File: config.mk
export PLATFORM = ihp-sg13g2
export DESIGN_NAME = multicycle_ctrl_v2_flat
export DESIGN_NICKNAME = d
export VERILOG_FILES = /design/src/rtl/multicycle_ctrl_v2_if.sv /design/src/rtl/multicycle_ctrl_v2.sv /design/src/flat_wrapper.sv
export SDC_FILE = /design/constraint.sdc
export NUM_CORES = 1
export LEC_CHECK = 0
export BUFFER_PORTS_ARGS = -buffer_cell sg13g2_buf_2
export CORE_MARGIN = 20
export CORE_UTILIZATION = 40
export DETAILED_ROUTE_END_ITERATION = 6
export GPL_TIMING_DRIVEN = 1
export PLACE_DENSITY_LB_ADDON = 0.12
export SYNTH_ARGS = -nofsm -noshare
export SYNTH_HDL_FRONTEND = slang
export SYNTH_SLANG_ARGS = --single-unit
File: constraint.sdc
create_clock -name clk -period 3.15 [get_ports clk]
set_clock_uncertainty 0.15 [all_clocks]
set_input_delay 0.7875 -clock clk [delete_from_list [all_inputs] [get_ports clk]]
set_output_delay 0.7875 -clock clk [all_outputs]
set_load 0.03 [all_outputs]
File: src/rtl/multicycle_ctrl_v2_if.sv
// multicycle_ctrl_v2_if: controller <-> decoder/datapath/memory signal bundle
interface multicycle_ctrl_v2_if #(parameter int XLEN = 32);
   logic [13:0]     execution;
   logic [XLEN-1:0] ALU_data2, rd2, pc_addr_plus, ALUresult, rd_data;
   logic            ALUzero, mem_ready, resume;
   logic            load_inst, dec_en, ALUenable, mem_rd, mem_wr, regwrite, jump, branch, inc_pc;
   logic [XLEN-1:0] wd, data2, instret;
   logic [5:0]      ALUcommand;
   logic            halted, illegal, mem_err;
   modport master (
      input  execution, ALU_data2, rd2, ALUzero, pc_addr_plus, ALUresult, rd_data, mem_ready, resume,
      output load_inst, dec_en, ALUenable, mem_rd, mem_wr, regwrite, jump, branch, inc_pc,
             wd, data2, ALUcommand, halted, illegal, mem_err, instret
   );
   modport slave (
      output execution, ALU_data2, rd2, ALUzero, pc_addr_plus, ALUresult, rd_data, mem_ready, resume,
      input  load_inst, dec_en, ALUenable, mem_rd, mem_wr, regwrite, jump, branch, inc_pc,
             wd, data2, ALUcommand, halted, illegal, mem_err, instret
   );
endinterface

File: src/rtl/multicycle_ctrl_v2.sv
// multicycle_ctrl_v2: multi-cycle instruction sequencer; define CTRL_PERF_CNT_EN for the instret counter
module multicycle_ctrl_v2 #(
   parameter int XLEN        = 32,
   parameter int WAIT_W      = 4,
   parameter int MEM_TIMEOUT = 15
) (
   input logic                  clk,
   input logic                  rst,
   multicycle_ctrl_v2_if.master bus
);
   typedef enum logic [2:0] {FETCH, DECODE, CONTROL, EXEC, MEM_WAIT, WRITEBACK, CHANGE_PC, HALTED} state_t;
   state_t            state_q, state_d;
   logic [8:0]        stb_q, stb_d;
   logic [WAIT_W-1:0] cnt_q, cnt_d;
   logic [XLEN-1:0]   ld_q, ld_d;
   logic [5:0]        cmd_q, cmd_d;
   logic [2:0]        sel_q, sel_d;
   logic              src_q, src_d, halted_q, halted_d, illegal_q, illegal_d, mem_err_q, mem_err_d;
   logic [13:0]       op;
   logic              legal, mem_op, wr_op, taken;
   assign op     = bus.execution;
   assign legal  = $onehot(op);
   assign mem_op = op[0] | op[2];
   assign wr_op  = |{op[0], op[1], op[4], op[5], op[6], op[7], op[8], op[9], op[11], op[13]};
   assign taken  = (op[3] & bus.ALUzero) | (op[12] & ~bus.ALUzero);
   // next state, memory wait/timeout tracking, and registered outputs decoded from the state being entered
   always_comb begin
      state_d   = state_q;
      cnt_d     = cnt_q;
      ld_d      = ld_q;
      illegal_d = illegal_q;
      mem_err_d = mem_err_q;
      case (state_q)
         FETCH:     state_d = DECODE;
         DECODE:    state_d = CONTROL;
         CONTROL: begin
            state_d   = !legal ? CHANGE_PC : op[10] ? HALTED : EXEC;
            illegal_d = illegal_q | ~legal;
         end
         EXEC:      state_d = mem_op ? MEM_WAIT : WRITEBACK;
         MEM_WAIT: begin
            cnt_d = cnt_q + 1'b1;
            if (bus.mem_ready) begin
               state_d = WRITEBACK;
               cnt_d   = '0;
               ld_d    = op[0] ? bus.rd_data : ld_q;
            end else if (cnt_d == WAIT_W'(MEM_TIMEOUT)) begin
               state_d   = CHANGE_PC;
               cnt_d     = '0;
               mem_err_d = 1'b1;
            end
         end
         WRITEBACK: state_d = CHANGE_PC;
         CHANGE_PC: state_d = FETCH;
         HALTED:    state_d = bus.resume ? CHANGE_PC : HALTED;
         default:   state_d = FETCH;
      endcase
      stb_d = {state_d inside {FETCH, DECODE},
               state_d == DECODE,
               (state_d == EXEC && !op[9]) || state_d == MEM_WAIT,
               state_d == MEM_WAIT && op[0],
               state_d == MEM_WAIT && op[2],
               state_d == CHANGE_PC && state_q == WRITEBACK && wr_op,
               state_d == WRITEBACK ? op[9] : (state_d == CHANGE_PC && stb_q[2]),
               state_d == WRITEBACK ? taken : (state_d == CHANGE_PC && stb_q[1]),
               state_d == CHANGE_PC};
      halted_d = state_d == HALTED;
      {src_d, cmd_d} = (state_d == CONTROL && legal && !op[9] && !op[10])
         ? {op[0] | op[1] | op[2] | op[13],
            op[11], op[8], op[7], op[1] | op[6], op[0] | op[2] | op[4] | op[13], op[3] | op[5] | op[12]}
         : {src_q, cmd_q};
      sel_d = state_d == WRITEBACK ? (op[9] ? 3'b001 : op[0] ? 3'b100 : 3'b010) : sel_q;
   end
   // state and output registers; reset aborts any memory access at once
   always_ff @(posedge clk or negedge rst) begin
      if (!rst) begin
         state_q   <= FETCH;
         stb_q     <= '0;
         cnt_q     <= '0;
         ld_q      <= '0;
         cmd_q     <= '0;
         src_q     <= 1'b0;
         sel_q     <= 3'b010;
         halted_q  <= 1'b0;
         illegal_q <= 1'b0;
         mem_err_q <= 1'b0;
      end else begin
         state_q   <= state_d;
         stb_q     <= stb_d;
         cnt_q     <= cnt_d;
         ld_q      <= ld_d;
         cmd_q     <= cmd_d;
         src_q     <= src_d;
         sel_q     <= sel_d;
         halted_q  <= halted_d;
         illegal_q <= illegal_d;
         mem_err_q <= mem_err_d;
      end
   end
   assign {bus.load_inst, bus.dec_en, bus.ALUenable, bus.mem_rd, bus.mem_wr,
           bus.regwrite, bus.jump, bus.branch, bus.inc_pc} = stb_q;
   assign bus.ALUcommand = cmd_q;
   assign bus.halted     = halted_q;
   assign bus.illegal    = illegal_q;
   assign bus.mem_err    = mem_err_q;
   assign bus.data2      = src_q ? bus.ALU_data2 : bus.rd2;
   assign bus.wd         = ({XLEN{sel_q[0]}} & bus.pc_addr_plus) | ({XLEN{sel_q[1]}} & bus.ALUresult)
                         | ({XLEN{sel_q[2]}} & ld_q);
`ifdef CTRL_PERF_CNT_EN
   logic [XLEN-1:0] instret_q, instret_d;
   // every instruction reaching writeback retires on the way into CHANGE_PC
   always_comb instret_d = instret_q + {{(XLEN-1){1'b0}}, state_q == WRITEBACK};
   // retired-instruction counter register
   always_ff @(posedge clk or negedge rst) begin
      if (!rst) instret_q <= '0;
      else instret_q <= instret_d;
   end
   assign bus.instret = instret_q;
`else
   assign bus.instret = '0;
`endif
endmodule

File: src/flat_wrapper.sv
// flat-port wrapper written by rule: the top's interface ports become plain ports
module multicycle_ctrl_v2_flat 
#(
   parameter int XLEN        = 32,
   parameter int WAIT_W      = 4,
   parameter int MEM_TIMEOUT = 15
)
  (clk, rst, bus_execution, bus_ALU_data2, bus_rd2, bus_ALUzero, bus_pc_addr_plus, bus_ALUresult, bus_rd_data, bus_mem_ready, bus_resume, bus_load_inst, bus_dec_en, bus_ALUenable, bus_mem_rd, bus_mem_wr, bus_regwrite, bus_jump, bus_branch, bus_inc_pc, bus_wd, bus_data2, bus_ALUcommand, bus_halted, bus_illegal, bus_mem_err, bus_instret);
  multicycle_ctrl_v2_if #(.XLEN(XLEN)) bus_i ();
  input logic clk;
  input logic rst;
  input wire logic [$bits(bus_i.execution)-1:0] bus_execution;
  input wire logic [$bits(bus_i.ALU_data2)-1:0] bus_ALU_data2;
  input wire logic [$bits(bus_i.rd2)-1:0] bus_rd2;
  input wire logic [$bits(bus_i.ALUzero)-1:0] bus_ALUzero;
  input wire logic [$bits(bus_i.pc_addr_plus)-1:0] bus_pc_addr_plus;
  input wire logic [$bits(bus_i.ALUresult)-1:0] bus_ALUresult;
  input wire logic [$bits(bus_i.rd_data)-1:0] bus_rd_data;
  input wire logic [$bits(bus_i.mem_ready)-1:0] bus_mem_ready;
  input wire logic [$bits(bus_i.resume)-1:0] bus_resume;
  output wire logic [$bits(bus_i.load_inst)-1:0] bus_load_inst;
  output wire logic [$bits(bus_i.dec_en)-1:0] bus_dec_en;
  output wire logic [$bits(bus_i.ALUenable)-1:0] bus_ALUenable;
  output wire logic [$bits(bus_i.mem_rd)-1:0] bus_mem_rd;
  output wire logic [$bits(bus_i.mem_wr)-1:0] bus_mem_wr;
  output wire logic [$bits(bus_i.regwrite)-1:0] bus_regwrite;
  output wire logic [$bits(bus_i.jump)-1:0] bus_jump;
  output wire logic [$bits(bus_i.branch)-1:0] bus_branch;
  output wire logic [$bits(bus_i.inc_pc)-1:0] bus_inc_pc;
  output wire logic [$bits(bus_i.wd)-1:0] bus_wd;
  output wire logic [$bits(bus_i.data2)-1:0] bus_data2;
  output wire logic [$bits(bus_i.ALUcommand)-1:0] bus_ALUcommand;
  output wire logic [$bits(bus_i.halted)-1:0] bus_halted;
  output wire logic [$bits(bus_i.illegal)-1:0] bus_illegal;
  output wire logic [$bits(bus_i.mem_err)-1:0] bus_mem_err;
  output wire logic [$bits(bus_i.instret)-1:0] bus_instret;
  assign bus_i.execution = bus_execution;
  assign bus_i.ALU_data2 = bus_ALU_data2;
  assign bus_i.rd2 = bus_rd2;
  assign bus_i.ALUzero = bus_ALUzero;
  assign bus_i.pc_addr_plus = bus_pc_addr_plus;
  assign bus_i.ALUresult = bus_ALUresult;
  assign bus_i.rd_data = bus_rd_data;
  assign bus_i.mem_ready = bus_mem_ready;
  assign bus_i.resume = bus_resume;
  assign bus_load_inst = bus_i.load_inst;
  assign bus_dec_en = bus_i.dec_en;
  assign bus_ALUenable = bus_i.ALUenable;
  assign bus_mem_rd = bus_i.mem_rd;
  assign bus_mem_wr = bus_i.mem_wr;
  assign bus_regwrite = bus_i.regwrite;
  assign bus_jump = bus_i.jump;
  assign bus_branch = bus_i.branch;
  assign bus_inc_pc = bus_i.inc_pc;
  assign bus_wd = bus_i.wd;
  assign bus_data2 = bus_i.data2;
  assign bus_ALUcommand = bus_i.ALUcommand;
  assign bus_halted = bus_i.halted;
  assign bus_illegal = bus_i.illegal;
  assign bus_mem_err = bus_i.mem_err;
  assign bus_instret = bus_i.instret;
  multicycle_ctrl_v2 #(.XLEN(XLEN), .WAIT_W(WAIT_W), .MEM_TIMEOUT(MEM_TIMEOUT)) u_core (.clk(clk), .rst(rst), .bus(bus_i));
endmodule
==> summary.md, run 1 <==
| Metric | Value |
|---|---|
| WL per Instance | 30.27 µm |
| Master cell of the clock root buffer | buf_4 |
| Initial detailed-routing violation count | 210 |
| Top post-synthesis cells by area | dfrbpq_1 44%, mux2_1 20%, buf_1 6.0% |
| Number of buffers inserted by post-CTS setup repair | 0 |
| Number of non-filler instances in the completed layout | 699 |
| Chip height | 170.8 µm |
| Initial antenna violation count | 0 |
| Mean instance size in the synthesized netlist | 16.45 µm² |
| Die ar. | 0.02917 mm² |
| Number of well taps | 0 |
| Clk pin slew, worst setup/hold paths | 0.03 ns |
| Peak clock frequency supported by timing | 423.5 MHz |
| Pwr dens | 376.1 mW/mm² |
| Pins over their fanout limit | 1 |
| Routability-driven placement congestion ratio | 0.5390 |
| Hold bufs inserted after CTS | 0 |
| Final HPWL DP | 18600 µm |
| Diodes inserted | 0 |
| Area of the core | 0.01629 mm² |
| Synth top area share | 0.4368 |
| Arrival time at the worst endpoint | 1.42 ns |
| Number of fill cells | 909 |
| Gate count after technology mapping | 416 |
| Most frequently used cell type in the post-synthesis netlist | mux2_1 |
| Register-to-register setup slack | 1.48 ns |
| Max-cap check violation count | 0 |
| Layout cell share with drive strength beyond 1 | 0.4006 |
| Standard-cell rows | 33 |
| Unrepaired setup endpoints after global routing | no |
| Crit share post-route | 0.7496 |
| Required time of the worst setup path | 2.21 ns |
| Number of flip-flops and latches in the synthesized netlist | 61 |
| Pin count of the biggest net entering global routing | 17 |
| Width of the die | 170.8 µm |
| Via-to-Cell Ratio | 5.459 |
| Number of global-route vias before repair | 3975 |
| Reg-to-reg startpoint | u_core.state_q[0]$_DFF_PN0_ |
| Total via count in the routed design | 3816 |
| WHS Endpoint | u_core.bus.mem_err$_DFFE_PN0P_ |
| First-pass DRT Iterations | 4 |
| Count of input and output buffers | 260 |
| Number of endpoints failing setup at the final stage | 0 |
| Clock buffer count from CTS | 17 |
| Clock sink total | 61 |
| Lkg Pwr | 481.7 nW |
| Post-cts gate resize count | 0 |
| Source-to-sink clock delay at the later pin of the worst-skew pair | 0.33 ns |
| Share of synthesized area occupied by flip-flops and latches | 0.4368 |
| H-tree depth reported by CTS | 4 |
| Accumulated negative setup slack | 0 ns |
| Global-route total usage across every layer | 0.09440 |
| Outcome | finished, violations left |
| # placed instances | 679 |
| Initial core utilization | 0.4201 |
| Synthesized cell area | 0.006842 mm² |
| Slew at the pin closest to its max-slew limit | 0.4718 ns |
| Slew headroom | 0.8118 |
| Type of the tightest min-delay check | reg2reg |
| Total wirelength of the detailed-routed design | 21160 µm |
| TritonCTS clock tree | built |
| Maximum net fanout on the critical path | 8 |
| DRT antenna net count | 0 |
| Sort of element at the end of the critical path | primary output |
| Leading post-synthesis cells by instance count | 77 x mux2_1, 61 x dfrbpq_1, 57 x buf_1, 45 x o21ai_1, 42 x inv_1 |
| First-pass GRT wire length | 29500 µm |
| Number of hold violations in the final report | 0 |
| Critical path start-end classification | reg2out |
| Residual overflow from global routing | 0 |
| Reg-to-Reg End | u_core.ld_q[8]$_DFFE_PN0P_ |
| Post-route DRC violation count | 0 |
| Depth of the worst register-to-register path | 5 |
| Number of primary I/O pins | 293 |
| Violations in the final reports | fanout limit |
| Number of nets in the final layout | 877 |
| Number of library cell types mapped by synthesis | 28 |
| Crit start category | register |
| Most common flop cell mapped by yosys | dfrbpq_1 |
| Warning count from the yosys run | 1 |
| Number of slew-limit violations in the final report | 0 |
| Number of buffers between clock root and the deepest sink | 2 |
| Hold Path Origin | u_core.bus.mem_err$_DFFE_PN0P_ |
| P&R area growth vs syn | 40.20% |
| Peak supply drop | 6.086 mV |
| Crit path time final | 2.361 ns |
| Number of instances on the worst hold path | 1 |
| Top cell type by total area after synthesis | dfrbpq_1 |
layout make-up:
type | instances | area, µm² | share of cell area
multi-input cells | 251 | 3133 | 0.3267
flip-flops and latches | 61 | 2988 | 0.3115
repair buffers | 293 | 2602 | 0.2712
clock buffers | 17 | 391.9 | 0.04085
tie cells | 32 | 232.2 | 0.02421
inverters | 42 | 228.6 | 0.02383
clock inverters | 3 | 16.33 | 0.001702
registers in the layout (all words and copies together) (netlist names):
name / count
u_core.src_q: 1
u_core.stb_q: 9
u_core.cnt_q: 4
u_core.bus.ALUcommand: 6
u_core.bus.mem_err: 1
u_core.state_q: 3
u_core.ld_q: 32
u_core.bus.illegal: 1
u_core.bus.halted: 1
u_core.sel_q: 3
worst max-delay path, cell delays in order, from the launching register on:
cell,delay [ns]
dfrbpq_1,0.26
buf_1,0.24
buf_1,0.26
mux2_1,0.21
buf_2,0.12
report_power, final:
group          total, mW  switching (mW)  internal [mW]
logic               1.38           0.817          0.562
registers           1.63           0.139           1.49
clock network      0.600           0.215          0.384
logic make-up (layout without fill, tap and decap cells):
| family | after synthesis | in the layout | synth area share |
|---|---|---|---|
| AOI/OAI and AO/OA | 90 | 90 | 0.1300 |
| xor gates and xnor gates | 13 | 13 | 0.02758 |
| buffers and inverters | 103 | 355 | 0.1042 |
| DFF | 61 | 61 | 0.4368 |
| muxes | 77 | 77 | 0.2042 |
| other | 1 | 32 | 0.001061 |
| and+or+nand+nor | 71 | 71 | 0.09602 |
stage by stage:
step,utilization,cell area (µm²),hold slack (ns),setup WS (ns),power [mW]
after global placement,0.5639,9184,0.1280,0.7774,2.999
final,0.5890,9593,0.1413,0.7887,3.608
after global routing,0.5890,9593,0.1659,0.6808,3.784
after detailed placement,0.5639,9184,0.1232,0.7468,3.019
after floorplan,-,7067,0.1338,0.9662,2.532
after CTS,0.5890,9593,0.1441,0.7686,3.628
layout by cell type, fill, tap and decap left out, types with 7 or more instances in the layout:
cell type  synthesis  routed
buf_2              1     262
mux2_1            77      77
dfrbpq_1          61      61
inv_1             42      45
o21ai_1           45      45
a22oi_1           37      37
tielo              1      32
buf_1             57      31
buf_8              2      16
nand2_1           13      13
nor2_1            10      10
nand2b_1          10      10
nor3_1             8       8
xnor2_1            7       7
how the worst max path moves through the flow:
stage,startpoint,to,slack (ns),cells after the start
after floorplan,bus_execution[2],u_core.src_q$_DFFE_PN0P_,0.97,10
after global placement,bus_execution[2],u_core.src_q$_DFFE_PN0P_,0.78,8
after detailed placement,bus_execution[2],u_core.src_q$_DFFE_PN0P_,0.75,8
after CTS,u_core.sel_q[0]$_DFFE_PN0P_,bus_wd[17],0.77,6
after global routing,u_core.sel_q[0]$_DFFE_PN0P_,bus_wd[17],0.68,6
final,u_core.src_q$_DFFE_PN0P_,bus_data2[10],0.79,4
per-layer routing:
metal	up-vias	share of wire	wire length, µm	global-route usage
Metal1	1992	-	-	-
Metal3	54	0.44	9334	0.1476
Metal2	1770	0.54	11450	0.2407
Metal5	-	0	0	0
Metal4	0	0.017	369	0
Note: power is estimated with default switching activity, not from simulation.
==> inputs of run 2 (changes only) <==
==> constraint.sdc (replaced) <==
create_clock -name clk -period 2.07 [get_ports clk]
set_clock_uncertainty 0.15 [all_clocks]
set_input_delay 0.5175 -clock clk [delete_from_list [all_inputs] [get_ports clk]]
set_output_delay 0.5175 -clock clk [all_outputs]
set_load 0.03 [all_outputs]
==> summary.md, run 2 (synthesis gave the netlist of run 1 again) <==
| Metric | Value |
|---|---|
| Slowest stage cell on the critical path | dfrbpq_1 |
| Part of the power in combinational logic | 0.384 (+0.002) |
| End-of-flow core utilization | 0.5943 (+0.005236) |
| Accumulated negative setup slack | 0 ns (unchanged) |
| Number of primary I/O pins | 293 (unchanged) |
| Width of the die | 170.8 µm (unchanged) |
| Number of global-route vias before repair | 3976 (+0.025%) |
| Required time of the worst setup path | 1.40 ns (-0.81 ns) |
| Biggest cell delay along the critical path | 0.27 ns (about the same) |
| Clk pin slew, worst setup/hold paths | 0.03 ns (about the same) |
| First-pass GRT wire length | 29920 µm (+1.4%) |
| Int Pwr | 3.717 mW (+53%) |
| Source-to-sink clock delay at the later pin of the worst-skew pair | 0.33 ns (about the same) |
| Net switching share of the total power | 0.3262 (+0.001374) |
| Lkg Pwr | 475.9 nW (-1.2%) |
| Area of the core | 0.01629 mm² (unchanged) |
| Initial detailed-routing violation count | 172 (-18%) |
| Crit path time final | 1.951 ns |
| Peak clock frequency supported by timing | 512.5 MHz |
| Residual overflow from global routing | 0 (unchanged) |
| Register bank with the most flops | u_core.ld_q |
| Critical path start-end classification | reg2out |
| TritonCTS clock tree | built |
| WL per Instance | 29.95 µm (-1.1%) |
| Total wirelength of the detailed-routed design | 21200 µm (+0.21%) |
| Metal4 Wirelength | 123 µm (-67%) |
| Clock buffer count from CTS | 17 (unchanged) |
| Hold bufs inserted after CTS | 0 (unchanged) |
| Crit share post-route | 0.9427 |
| Pins over their fanout limit | 1 (unchanged) |
| Cells traversed along the worst timing path | buf_8 -> buf_1 -> mux2_1 -> buf_2 |
| Part of the total power dissipated in sequential elements | 0.449 (-0.002) |
| Standard-cell rows | 33 (unchanged) |
| Sequential Area | 0.002988 mm² (unchanged) |
| H-tree depth reported by CTS | 4 (unchanged) |
| Most common cell after layout, fill and taps aside | buf_2 |
| Routability-driven placement congestion ratio | 0.5396 (+0.11%) |
| Switching Power | 1.800 mW (+54%) |
| Unrepaired setup endpoints after global routing | no |
| Share of total power in the clock network | 0.167 (about the same) |
| Footprint of the multi-input gates | 0.003133 mm² (unchanged) |
| Sort of element at the end of the critical path | primary output |
| Pwr dens | 570.1 mW/mm² (+52%) |
| Global-route total usage across every layer | 0.09539 (+0.0009951) |
| Total via count in the routed design | 3801 (-0.39%) |
| Buffers plus inverters on the worst setup path | 3 (unchanged) |
| P&R area growth vs syn | 41.45% |
| Die ar. | 0.02917 mm² (unchanged) |
| Number of fill cells | 903 (-0.66%) |
| Number of nets in the final layout | 886 (+1.0%) |
| Placed cell areas | 0.009270 mm² (+0.93%) |
| Initial core utilization | 0.4201 (unchanged) |
| Post-route DRC violation count | 0 (unchanged) |
| Number of hold violations in the final report | 0 (unchanged) |
| DRT antenna net count | 0 (unchanged) |
| Final HPWL DP | 18540 µm (-0.34%) |
| Length of routed wiring on Metal2 | 11740 µm (+2.5%) |
| Number of buffers between clock root and the deepest sink | 2 (unchanged) |
| Crit start category | register |
| Master cell of the clock root buffer | buf_4 |
| Maximum net fanout on the critical path | 8 (unchanged) |
| Slew headroom | 0.8931 (+0.08121) |
| Final Instance Area | 0.009678 mm² (+0.89%) |
| Slew at the pin closest to its max-slew limit | 0.2681 ns (-0.2036 ns) |
| Count of input and output buffers | 260 (unchanged) |
| DR WL Metal3 | 9335 µm (about the same) |
| Diodes inserted | 0 (unchanged) |
| Max-cap check violation count | 0 (unchanged) |
| # placed instances | 688 (+1.3%) |
| Number of endpoints failing setup at the final stage | 0 (unchanged) |
| Number of slew-limit violations in the final report | 0 (unchanged) |
| Family of cells with the greatest summed delay on the critical path | buffers and inverters |
| Number of well taps | 0 (unchanged) |
| Chip height | 170.8 µm (unchanged) |
| Max FFs per register | 32 (unchanged) |
| Via-to-Cell Ratio | 5.369 (-1.7%) |
| Commonest cells after routing, fill and taps aside | 260 x buf_2, 77 x mux2_1, 61 x dfrbpq_1, 45 x inv_1, 45 x o21ai_1 |
| First-pass DRT Iterations | 6 (+2) |
| Total design power | 5.517 mW (+53%) |
| Layout cell share with drive strength beyond 1 | 0.3955 (-0.005092) |
| Number of buffers inserted by post-CTS setup repair | 0 (unchanged) |
| Number of non-filler instances in the completed layout | 708 (+1.3%) |
| Post-cts gate resize count | 0 (unchanged) |
| Clock sink total | 61 (unchanged) |
| Pin count of the biggest net entering global routing | 17 (unchanged) |
| Type of the tightest min-delay check | reg2reg |
| Violations in the final reports | fanout limit |
| Initial antenna violation count | 0 (unchanged) |
| Outcome | finished, violations left |
| Peak supply drop | 7.319 mV (+20%) |
| Arrival time at the worst endpoint | 1.28 ns (-0.14 ns) |
run 2: worst register-to-register path, delay by kind of cell, from the launching register on:
kind | cells | stage delay [ns]
AND/OR/NAND/NOR | 3 | 0.39
buffers and inverters | 2 | 0.39
flip-flops | 1 | 0.24
multiplexers | 1 | 0.18
run 2: power groups by stage:
stage	clock network, mW	registers [mW]	logic, mW
after floorplan	0	2.47	1.39
after global placement	0	2.49	2.09
after detailed placement	0	2.49	2.11
after CTS	0.938	2.48	2.12
after global routing	0.993	2.52	2.29
final	0.922	2.48	2.12
run 2: final cells by class:
class / count / share of cell area
clock inverter: 3 / 0.001687
timing repair buffer: 302 / 0.2777
inverter: 42 / 0.02362
clock buffer: 17 / 0.04049
multi-input combinational: 251 / 0.3238
tie: 32 / 0.02400
sequential: 61 / 0.3088
run 2: path summary, 6_finish.rpt:
kind | startpoint | to | slack [ns] | cells after the start
max | u_core.src_q$_DFFE_PN0P_ | bus_data2[10] | 0.12 | 4
min | u_core.bus.mem_err$_DFFE_PN0P_ | u_core.bus.mem_err$_DFFE_PN0P_ | 0.14 | 1
max reg2reg | u_core.state_q[0]$_DFF_PN0_ | u_core.ld_q[30]$_DFFE_PN0P_ | 0.59 | 6
min reg2reg | u_core.bus.mem_err$_DFFE_PN0P_ | u_core.bus.mem_err$_DFFE_PN0P_ | 0.14 | 1
max in group asynchronous | rst | u_core.src_q$_DFFE_PN0P_ | 1.00 | 3
min in group asynchronous | rst | u_core.ld_q[1]$_DFFE_PN0P_ | 0.28 | 1
run 2: routing by layer:
| layer | part of all wire | track usage | vias up |
|---|---|---|---|
| Metal4 | 0.0058 | 0 | 0 |
| Metal3 | 0.44 | 0.1515 | 46 |
| Metal1 | - | - | 2018 |
| Metal5 | 0 | 0 | - |
| Metal2 | 0.55 | 0.2403 | 1737 |
run 2: metrics by stage:
step,hold WS (ns),setup WS (ns)
global route,0.1553,0.04414
global placement,0.1249,0.05878
finish,0.1400,0.1187
CTS,0.1409,0.1197
detailed placement,0.1286,0.01734
floorplan,0.1338,0.1562
==> inputs of run 3 (changes only) <==
--- a/config.mk
+++ b/config.mk
@@ -5,12 +5,13 @@
 export SDC_FILE = /design/constraint.sdc
 export NUM_CORES = 1
 export LEC_CHECK = 0
-export BUFFER_PORTS_ARGS = -buffer_cell sg13g2_buf_2
 export CORE_MARGIN = 20
 export CORE_UTILIZATION = 40
 export DETAILED_ROUTE_END_ITERATION = 6
+export DONT_BUFFER_PORTS = 1
 export GPL_TIMING_DRIVEN = 1
 export PLACE_DENSITY_LB_ADDON = 0.12
+export SETUP_SLACK_MARGIN = 0.15
 export SYNTH_ARGS = -nofsm -noshare
 export SYNTH_HDL_FRONTEND = slang
 export SYNTH_SLANG_ARGS = --single-unit
==> summary.md, run 3 (synthesis gave the netlist of run 1 again) <==
| Metric | Value |
|---|---|
| Critical path start-end classification | reg2out |
| H-tree depth reported by CTS | 4 (unchanged) |
| Violations in the final reports | fanout limit |
| Diodes inserted | 0 (unchanged) |
| Most common cell after layout, fill and taps aside | mux2_1 |
| Number of slew-limit violations in the final report | 0 (unchanged) |
| Length of routed wiring on Metal2 | 9679 µm (-18%) |
| Number of nets in the final layout | 610 (-31%) |
| Post-route DRC violation count | 0 (unchanged) |
| Pins over their fanout limit | 1 (unchanged) |
| First-pass DRT Iterations | 4 (-2) |
| Number of primary I/O pins | 293 (unchanged) |
| WL per Instance | 42.78 µm (+43%) |
| Required time of the worst setup path | 1.40 ns (about the same) |
| Top Layer Used | Metal4 |
| DRT antenna net count | 0 (unchanged) |
| Initial detailed-routing violation count | 213 (+24%) |
| Slew at the pin closest to its max-slew limit | 0.3841 ns (+0.1159 ns) |
| Standard-cell rows | 33 (unchanged) |
| Number of endpoints failing setup at the final stage | 0 (unchanged) |
| Pin count of the biggest net entering global routing | 62 (+45) |
| Total wirelength of the detailed-routed design | 18480 µm (-13%) |
| Crit start category | register |
| Maximum net fanout on the critical path | 8 (unchanged) |
| Lkg Pwr | 604.7 nW (+27%) |
| Launching instance or port of the critical path | u_core.sel_q[1]$_DFFE_PN1P_ |
| Slowest stage cell on the critical path | o21ai_1 |
| Max FFs per register | 32 (unchanged) |
| Register bank with the most flops | u_core.ld_q |
| Max-cap check violation count | 0 (unchanged) |
| Number of hold violations in the final report | 0 (unchanged) |
| Number of instances on the worst hold path | 1 (unchanged) |
| Number of global-route vias before repair | 3015 (-24%) |
| Peak supply drop | 6.801 mV (-7.1%) |
| Accumulated negative setup slack | 0 ns (unchanged) |
| Crit path time final | 1.822 ns (-0.1297 ns) |
| Initial antenna violation count | 0 (unchanged) |
| End point of the critical path | bus_wd[19] |
| Initial core utilization | 0.4201 (unchanged) |
| Type of the tightest min-delay check | in2reg |
| Depth of the worst register-to-register path | 6 (unchanged) |
| TritonCTS clock tree | built |
| Crit share post-route | 0.8800 (-0.06264) |
| Reg-to-Reg End | u_core.ld_q[12]$_DFFE_PN0P_ |
| First-pass GRT wire length | 25280 µm (-16%) |
| Residual overflow from global routing | 0 (unchanged) |
| Number of well taps | 0 (unchanged) |
| Total design power | 5.054 mW (-8.4%) |
| Pwr dens | 698.3 mW/mm² (+22%) |
| Buffers plus inverters on the worst setup path | 2 (-1) |
| Total via count in the routed design | 2880 (-24%) |
| Chip height | 170.8 µm (unchanged) |
| Peak clock frequency supported by timing | 549.0 MHz (+7.1%) |
| Clock buffer count from CTS | 17 (unchanged) |
| Register-to-register setup slack | 0.57 ns (-0.02 ns) |
| Number of buffers inserted by post-CTS setup repair | 0 (unchanged) |
| Global-route total usage across every layer | 0.08201 (-0.01338) |
| Clock sink total | 61 (unchanged) |
| Outcome | finished, violations left |
| Final HPWL DP | 15610 µm (-16%) |
| Commonest cells after routing, fill and taps aside | 69 x mux2_1, 59 x dfrbpq_1, 45 x inv_1, 45 x o21ai_1, 37 x a22oi_1 |
| Sequential Area | 0.002992 mm² (+0.12%) |
| Metal4 Wirelength | 169 µm (+37%) |
| DR WL Metal3 | 8630 µm (-7.6%) |
| Total stage count of the critical path | 3 (-1) |
| Critical path's most frequent cell | buf_2 |
| Count of input and output buffers | 0 (-100%) |
| Biggest cell delay along the critical path | 0.33 ns (+0.06 ns) |
| Reg-to-reg startpoint | u_core.state_q[0]$_DFF_PN0_ |
| Routability-driven placement congestion ratio | 0.5466 (+1.3%) |
| Area of the core | 0.01629 mm² (unchanged) |
| Number of fill cells | 967 (+7.1%) |
| Source-to-sink clock delay at the later pin of the worst-skew pair | 0.33 ns (about the same) |
| Number of buffers between clock root and the deepest sink | 2 (unchanged) |
| Family of cells with the greatest summed delay on the critical path | compound AO/OA/AOI/OAI gates |
| Clk pin slew, worst setup/hold paths | 0.03 ns (about the same) |
| Unrepaired setup endpoints after global routing | no |
| Arrival time at the worst endpoint | 1.15 ns (-0.13 ns) |
| Via-to-Cell Ratio | 6.667 (+24%) |
| Layout cell share with drive strength beyond 1 | 0.07870 (-0.3168) |
| Worst slack on hold paths | 0.1206 ns (-0.01938 ns) |
| P&R area growth vs syn | 5.781% |
| Width of the die | 170.8 µm (unchanged) |
| Cells traversed along the worst timing path | buf_2 -> buf_2 -> o21ai_1 |
| Slew headroom | 0.8468 (-0.04624) |
| Footprint of the multi-input gates | 0.003148 mm² (+0.46%) |
| Master cell of the clock root buffer | buf_4 |
| Sort of element at the end of the critical path | primary output |
| Die ar. | 0.02917 mm² (unchanged) |
run 3: changes by cell type in the layout (fill, tap and decap cells not counted), sizes merged:
cell and delta:
buf -276
run 3: how the worst min path moves through the flow:
stage / from / end / slack [ns]
after floorplan: u_core.cnt_q[2]$_DFFE_PN0P_ / u_core.cnt_q[2]$_DFFE_PN0P_ / 0.13
after global placement: u_core.cnt_q[2]$_DFFE_PN0P_ / u_core.cnt_q[2]$_DFFE_PN0P_ / 0.15
after detailed placement: u_core.ld_q[14]$_DFFE_PN0P_ / u_core.ld_q[14]$_DFFE_PN0P_ / 0.16
after CTS: bus_mem_ready / u_core.cnt_q[2]$_DFFE_PN0P_ / 0.10
after global routing: bus_mem_ready / u_core.cnt_q[2]$_DFFE_PN0P_ / 0.1
final: bus_mem_ready / u_core.cnt_q[2]$_DFFE_PN0P_ / 0.12
run 3: layout make-up:
class | instances | share of cell area
clock inverter | 3 | 0.002256
inverter | 42 | 0.03159
sequential | 61 | 0.4134
clock buffer | 17 | 0.05415
timing repair buffer | 26 | 0.03159
tie | 32 | 0.03209
multi-input combinational | 251 | 0.4349
run 3: through the flow:
step / instance area (µm²) / utilization / setup WS [ns] / std cells
after floorplan: 7067 / - / 0.1562 / 447
after global placement: 6793 / 0.4171 / 0.1577 / 412
after detailed placement: 6793 / 0.4171 / 0.1240 / 412
after CTS: 7225 / 0.4436 / 0.1804 / 432
after global routing: 7238 / 0.4444 / 0.1600 / 432
final: 7238 / 0.4444 / 0.2484 / 432
run 3: where the power goes:
part           switching, mW  total, mW  internal, mW
combinational           1.03       1.57         0.539
sequential             0.299       2.57          2.27
clock                  0.330      0.916         0.585
total                   1.66       5.05          3.39
run 3: layer usage:
| layer | track usage | vias up |
|---|---|---|
| Metal2 | 0.1988 | 1379 |
| Metal1 | - | 1456 |
| Metal4 | 0 | 0 |
| Metal5 | 0 | - |
| Metal3 | 0.1361 | 45 |
run 3: repair_timing:
| action | 4_1_cts | 5_1_grt |
|---|---|---|
| setup endpoints to repair | 16 | 19 |
| hold buffers | 0 | 0 |
| pin swaps | 1 | 1 |
| gates resized for setup | 11 | 3 |
